$ cat src/rtl/mem_arbiter.sv
// Two-port mmu arbiter: data-over-fetch priority with a fetch starvation guard.
// Optional WAIT timeout abort is enabled by defining MEM_ARB_TIMEOUT_EN.
module mem_arbiter #(
  parameter int STARVE_MAX     = 3,
  parameter int TIMEOUT_CYCLES = 255
) (
  input  logic        CLK,
  input  logic        RST,
  input  logic        fReq,
  input  logic [31:0] fAddr,
  output logic        fAck,
  output logic [31:0] fRdata,
  input  logic        dReq,
  input  logic        dWe,
  input  logic [31:0] dAddr,
  input  logic [31:0] dWdata,
  input  logic [3:0]  dByteena,
  output logic        dAck,
  output logic [31:0] dRdata,
  output logic        mReq,
  output logic        mWe,
  output logic [31:0] mAddr,
  output logic [31:0] mWdata,
  output logic [3:0]  mByteena,
  input  logic        mDone,
  input  logic [31:0] mRdata,
  output logic        busy,
  output logic        timeoutErr
);

  localparam logic [1:0] S_IDLE  = 2'd0;
  localparam logic [1:0] S_ISSUE = 2'd1;
  localparam logic [1:0] S_WAIT  = 2'd2;
  localparam logic [1:0] S_RESP  = 2'd3;

  localparam bit TO_RANGE_OK =
    (TIMEOUT_CYCLES >= 1) && (TIMEOUT_CYCLES <= 65535);

  logic [1:0]  r_state;
  logic        r_own_d;
  logic        r_we;
  logic [31:0] r_addr;
  logic [31:0] r_wdata;
  logic [3:0]  r_be;
  logic [3:0]  r_starve;
  logic [31:0] r_frdata;
  logic [31:0] r_drdata;

  logic w_force_f;
  logic w_grant_d;
  logic w_tout;

  // Fetch overrides data once it has lost STARVE_MAX times in a row
  assign w_force_f = (STARVE_MAX > 0) && fReq &&
                     (r_starve == 4'(STARVE_MAX));
  assign w_grant_d = dReq && !w_force_f;

`ifdef MEM_ARB_TIMEOUT_EN
  logic [15:0] r_tcnt;
  logic        r_terr;

  assign w_tout = TO_RANGE_OK && (r_state == S_WAIT) && !mDone &&
                  ((r_tcnt + 16'd1) == 16'(TIMEOUT_CYCLES));

  always_ff @(posedge CLK or posedge RST) begin
    if (RST) begin
      r_tcnt <= '0;
      r_terr <= 1'b0;
    end else begin
      if (r_state == S_ISSUE)
        r_tcnt <= '0;
      else if (r_state == S_WAIT)
        r_tcnt <= r_tcnt + 16'd1;
      if (w_tout)
        r_terr <= 1'b1;
    end
  end

  assign timeoutErr = r_terr;
`else
  assign w_tout     = 1'b0 & TO_RANGE_OK;
  assign timeoutErr = 1'b0;
`endif

  always_ff @(posedge CLK or posedge RST) begin
    if (RST) begin
      r_state  <= S_IDLE;
      r_own_d  <= 1'b0;
      r_we     <= 1'b0;
      r_addr   <= '0;
      r_wdata  <= '0;
      r_be     <= '0;
      r_starve <= '0;
      r_frdata <= '0;
      r_drdata <= '0;
    end else begin
      case (r_state)
        S_IDLE: begin
          if (fReq || dReq) begin
            r_state <= S_ISSUE;
            r_own_d <= w_grant_d;
            r_we    <= w_grant_d && dWe;
            r_addr  <= w_grant_d ? dAddr : fAddr;
            r_wdata <= w_grant_d ? dWdata : 32'd0;
            r_be    <= w_grant_d ? dByteena : 4'hF;
            if (!w_grant_d)
              r_starve <= '0;
            else if (fReq && r_starve != 4'hF)
              r_starve <= r_starve + 4'd1;
          end
        end
        S_ISSUE: r_state <= S_WAIT;
        S_WAIT: begin
          if (mDone || w_tout) begin
            r_state <= S_RESP;
            if (r_own_d)
              r_drdata <= mDone ? mRdata : 32'hDEADBEEF;
            else
              r_frdata <= mDone ? mRdata : 32'hDEADBEEF;
          end
        end
        S_RESP:  r_state <= S_IDLE;
        default: r_state <= S_IDLE;
      endcase
    end
  end

  assign mReq     = (r_state == S_ISSUE);
  assign mWe      = r_we;
  assign mAddr    = r_addr;
  assign mWdata   = r_wdata;
  assign mByteena = r_be;
  assign busy     = (r_state != S_IDLE);
  assign fAck     = (r_state == S_RESP) && !r_own_d;
  assign dAck     = (r_state == S_RESP) && r_own_d;
  assign fRdata   = r_frdata;
  assign dRdata   = r_drdata;

endmodule

$ cat config.mk
export PLATFORM = asap7
export DESIGN_NAME = mem_arbiter
export DESIGN_NICKNAME = d
export VERILOG_FILES = /design/src/rtl/mem_arbiter.sv
export SDC_FILE = /design/constraint.sdc
export NUM_CORES = 1
export LEC_CHECK = 0
export BUFFER_PORTS_ARGS = -buffer_cell BUFx2_ASAP7_75t_R
export CELL_PAD_IN_SITES_DETAIL_PLACEMENT = 1
export CELL_PAD_IN_SITES_GLOBAL_PLACEMENT = 1
export CORE_ASPECT_RATIO = 0.5
export CORE_MARGIN = 0.5
export CORE_UTILIZATION = 37
export CORNER = WC
export DETAILED_ROUTE_END_ITERATION = 16
export PLACE_DENSITY = 0.87
export SETUP_SLACK_MARGIN = 5.0
export SYNTH_ARGS = -nofsm -noshare
export SYNTH_HDL_FRONTEND = slang
export SYNTH_SLANG_ARGS = --single-unit
$ cat constraint.sdc
# times in ps, capacitances in fF
create_clock -name CLK -period 681 [get_ports CLK]
set_input_delay 68.1 -clock CLK [delete_from_list [all_inputs] [get_ports CLK]]
set_output_delay 68.1 -clock CLK [all_outputs]
set_load 5 [all_outputs]
==> results.md <==
- The run finished with clean final reports.
- The worst-path maximum fanout is 27.
- The number of pins with negative max-slew slack in the final report was 0.
- The worst path uses 84.1% of the clock period.
- The ratio of total power to cell area is 8680 nW/um^2.
- The worst setup path is launched from a register.
- The clock-pin slew of the registers on the worst-case setup and hold paths is 18 ps.
- Setup repair after global routing left no endpoint under its margin.
- The count of buffers from port buffering is 274.
- The clock sink count is 140.
- Summed over all layers, the global routing overflow is 0.
- In this run the horizontal extent of the chip is 25.6 um.
- The flop and latch count out of synthesis is 140.
- The H-tree depth is 4.
- The final layout net count is 1299.
- Together, buffers and inverters on the worst path number 3.
- The critical path goes through INVx1 > BUFx2 > AND3x1 > BUFx2.
- The top cell family by delay on the critical path is buffers and inverters.
- The global-route wire length before repair is 4610 um.
- The count of cell types in the netlist is 28.
- By area, the combinational part of the netlist is dominated by compound AO/OA/AOI/OAI gates.
- The time the worst path needs with I/O delays and setup is 572 ps.
- The number of hold violations in the final report came to 0.
- Post-CTS timing repair inserted 0 buffers for setup.
- Setup violations remaining at the end of the flow were counted as 0.
- In this run the static leakage power is 1320 nW.
- The number of global-route vias before repair is 9121.
- The latest clock arrival within the worst-skew pair is 113 ps.
- After detailed placement, the total cell area comes to 133 um^2.
- The die covers 340 um^2.
- The required time at the worst-slack endpoint is 613 ps.
- The via count of the routed design is 9302.
- Of the total synthesized cell area, the portion taken by full adders, half adders and majority gates is 0%.
- The average wire per cell in the routed design is 2.39 um.
- The most frequent cell on the critical path is BUFx2.
- A synthesized cell averages 0.142 um^2.
- The worst pin sits at a relative slew slack of 13.1%.
- IR analysis of the VDD net gives a maximum drop of 2.56 mV.
- The cell sitting at the root of the clock tree is a BUFx8.
- The placeable core region is 298 um^2.
- After synthesis the cells add up to 112 um^2.
- Between clock sinks in the finished design, the worst skew comes to 9.63 ps.
- Summed over all layers, the routed wires come to 3030 um.
- The estimated wirelength of the detail-placed design is 2070 um.
- The count of nets left with antenna violations once routing finished came out at 0.
- The compound-gate portion of the synthesized area is 24.4%.
- The global placer's final weighted congestion is 0.567.
- The number of buffers created by CTS is 17.
- The number of vias per cell after detailed routing is 7.36.
- The filler cells instantiated in the layout total 1958.
- TritonCTS built the clock tree.
- Data arrives at the worst endpoint at 504 ps.
- The cell with the largest stage delay on the worst path is DFFASRHQNx1.
- The Yosys warning count is 1.
- The maximum root-to-sink buffer count is 2.
- The number of maximum-capacitance constraint violations is 0.
- The final antenna diode count is 0.
- Leaving out fill and tap cells, the most frequent cells in the layout are 322 x BUFx2, 177 x INVx1, 140 x DFFASRHQNx1, 140 x TIEHIx1, 65 x AO32x1.
- The maximum number of pins on one net before global-route repair is 99.
- The die is 13.3 um tall.
- The synthesized instance count is 788.
- The first routing iteration left 316 violations.
- After routing, the total negative slack on setup checks comes to 0 ps.
- Based on the critical path, the design can be clocked at up to 1.75 GHz.
- At the pin with the least slew margin, the transition time is 278 ps.
- The share of final-layout standard cells stronger than drive strength 1 is 42.6%.
- Global routing used 10.7% of the available tracks.
- For this configuration, the core starts out at a cell density of 37.6%.
- The category of the most critical setup path is register to primary output.
- The worst hold path class is input pin to register.
- The final cell area excluding filler cells is 143 um^2.
- From synthesis to final layout, the design area changed by 27.8%.
- The area share of and/or/nand/nor cells after synthesis is 12.7%.
- In this run the core area contains 45 standard-cell rows.
- The largest incremental delay on the critical path is 120 ps.
- The detailed-route DRC error count is 0.
- In this run the count of I/O pins placed on the die edge is 276.
- Sequential elements use 47.4% of the synthesized area.
- The library cell used most frequently in the layout, excluding fill and tap cells, is BUFx2.
- The element type at the critical path end is a primary output.
- For this run, the detailed router's first-pass iteration total came to 4.
- The post-layout utilization of the core is 48.0%.
- The xor/xnor share of the synthesized area is 0.143%.
-- worst register-to-register path, stage delays in order (launching register included) --
cell and delay [ps]:
DFFASRHQNx1 129, AND2x4 76, INVx3 40, AO21x2 76, BUFx6f 79, AO32x1 76
-- path summary, 6_finish.rpt --
| kind | startpoint | end | cells after the start | slack [ps] |
|---|---|---|---|---|
| max | r_state[0]$_DFFE_PP0P_ | fAck | 4 | 109 |
| min | dByteena[0] | mByteena[0]$_DFFE_PP0P_ | 4 | 13 |
| max reg2reg | r_state[1]$_DFFE_PP0P_ | mWdata[28]$_DFFE_PP0P_ | 5 | 169 |
| min reg2reg | fRdata[14]$_DFFE_PP0P_ | fRdata[14]$_DFFE_PP0P_ | 1 | 84 |
| max in group asynchronous | RST | dRdata[23]$_DFFE_PP0P_ | 3 | 455 |
| min in group asynchronous | RST | fRdata[6]$_DFFE_PP0P_ | 2 | 18 |
-- power breakdown --
part           leakage [nW]  internal, mW  switching (mW)
clock network           159         0.174          0.0863
logic                   808         0.235           0.377
registers               354         0.327          0.0419
total                  1320         0.736           0.505
-- timing repair --
action,4_1_cts,5_1_grt
hold buffers,37,0
gates resized for setup,0,0
endpoints found under the hold margin,37,0
-- area by class of cell --
cell class                      instances  area, um^2  area share (%)
Sequential cell                       140        53.1            37.1
Multi-Input combinational cell        355        41.7            29.2
Timing Repair Buffer                  326        23.9            16.7
Inverter                              180        7.99            5.59
Clock buffer                           26        7.03            4.91
Tie cell                              141        6.17            4.31
Tap cell                               90        2.62            1.83
Clock inverter                          6       0.510           0.357
-- cells in the mapped netlist (all sizes together) --
master / instances / area, um^2
OAI21: 3 / 0.350
OR5: 34 / 3.97
AND3: 34 / 2.97
INV: 180 / 7.90
AO21: 4 / 0.350
DFFASRHQN: 140 / 53.1
NOR2: 1 / 0.0875
OA21: 33 / 3.37
TIELO: 1 / 0.0437
TIEHI: 1 / 0.0437
BUF: 111 / 9.16
AND4: 33 / 3.37
OR2: 33 / 2.89
OR4: 4 / 0.408
XOR2: 1 / 0.160
AND2: 3 / 0.321
OR3: 1 / 0.0875
OA31: 32 / 7.00
AOI21: 32 / 3.73
OA211: 36 / 4.20
AOI22: 5 / 0.729
AO32: 65 / 7.58
NAND3: 1 / 0.160
-- metrics by stage --
stage | total power, mW | hold slack [ps] | cells | worst slack, ps
after CTS | 1.24 | 9.78 | 1264 | 105
after detailed placement | 0.980 | 84.5 | 1195 | 185
after floorplan | 0.879 | 73.0 | 927 | 293
after global placement | 0.970 | 84.1 | 1195 | 197
after global routing | 1.28 | 8.75 | 1264 | 89.8
final | 1.24 | 12.6 | 1264 | 109
-- cells by family after synthesis --
group	after synthesis
flip-flops	140
buffers and inverters	291
AO/OA/AOI/OAI	210
other	2
AND/OR/NAND/NOR	144
XOR/XNOR	1
-- metal layers --
metal	vias up	track usage, %	part of all wire, %	wire, um
M1	3312	-	-	-
M2	5005	20.8	31	942
M3	710	23.3	53	1590
M4	273	3.11	9.0	272
M5	2	4.98	7.2	217
M6	0	0	0	0
M7	-	0	0	0
-- state kept, by name, summed over array words and instances (netlist names) --
register	count
mWe	1
r_state	2
mAddr	32
r_starve	4
dRdata	32
mByteena	4
mWdata	32
r_own_d	1
fRdata	32
No activity file was read; power rests on OpenSTA's default activity.
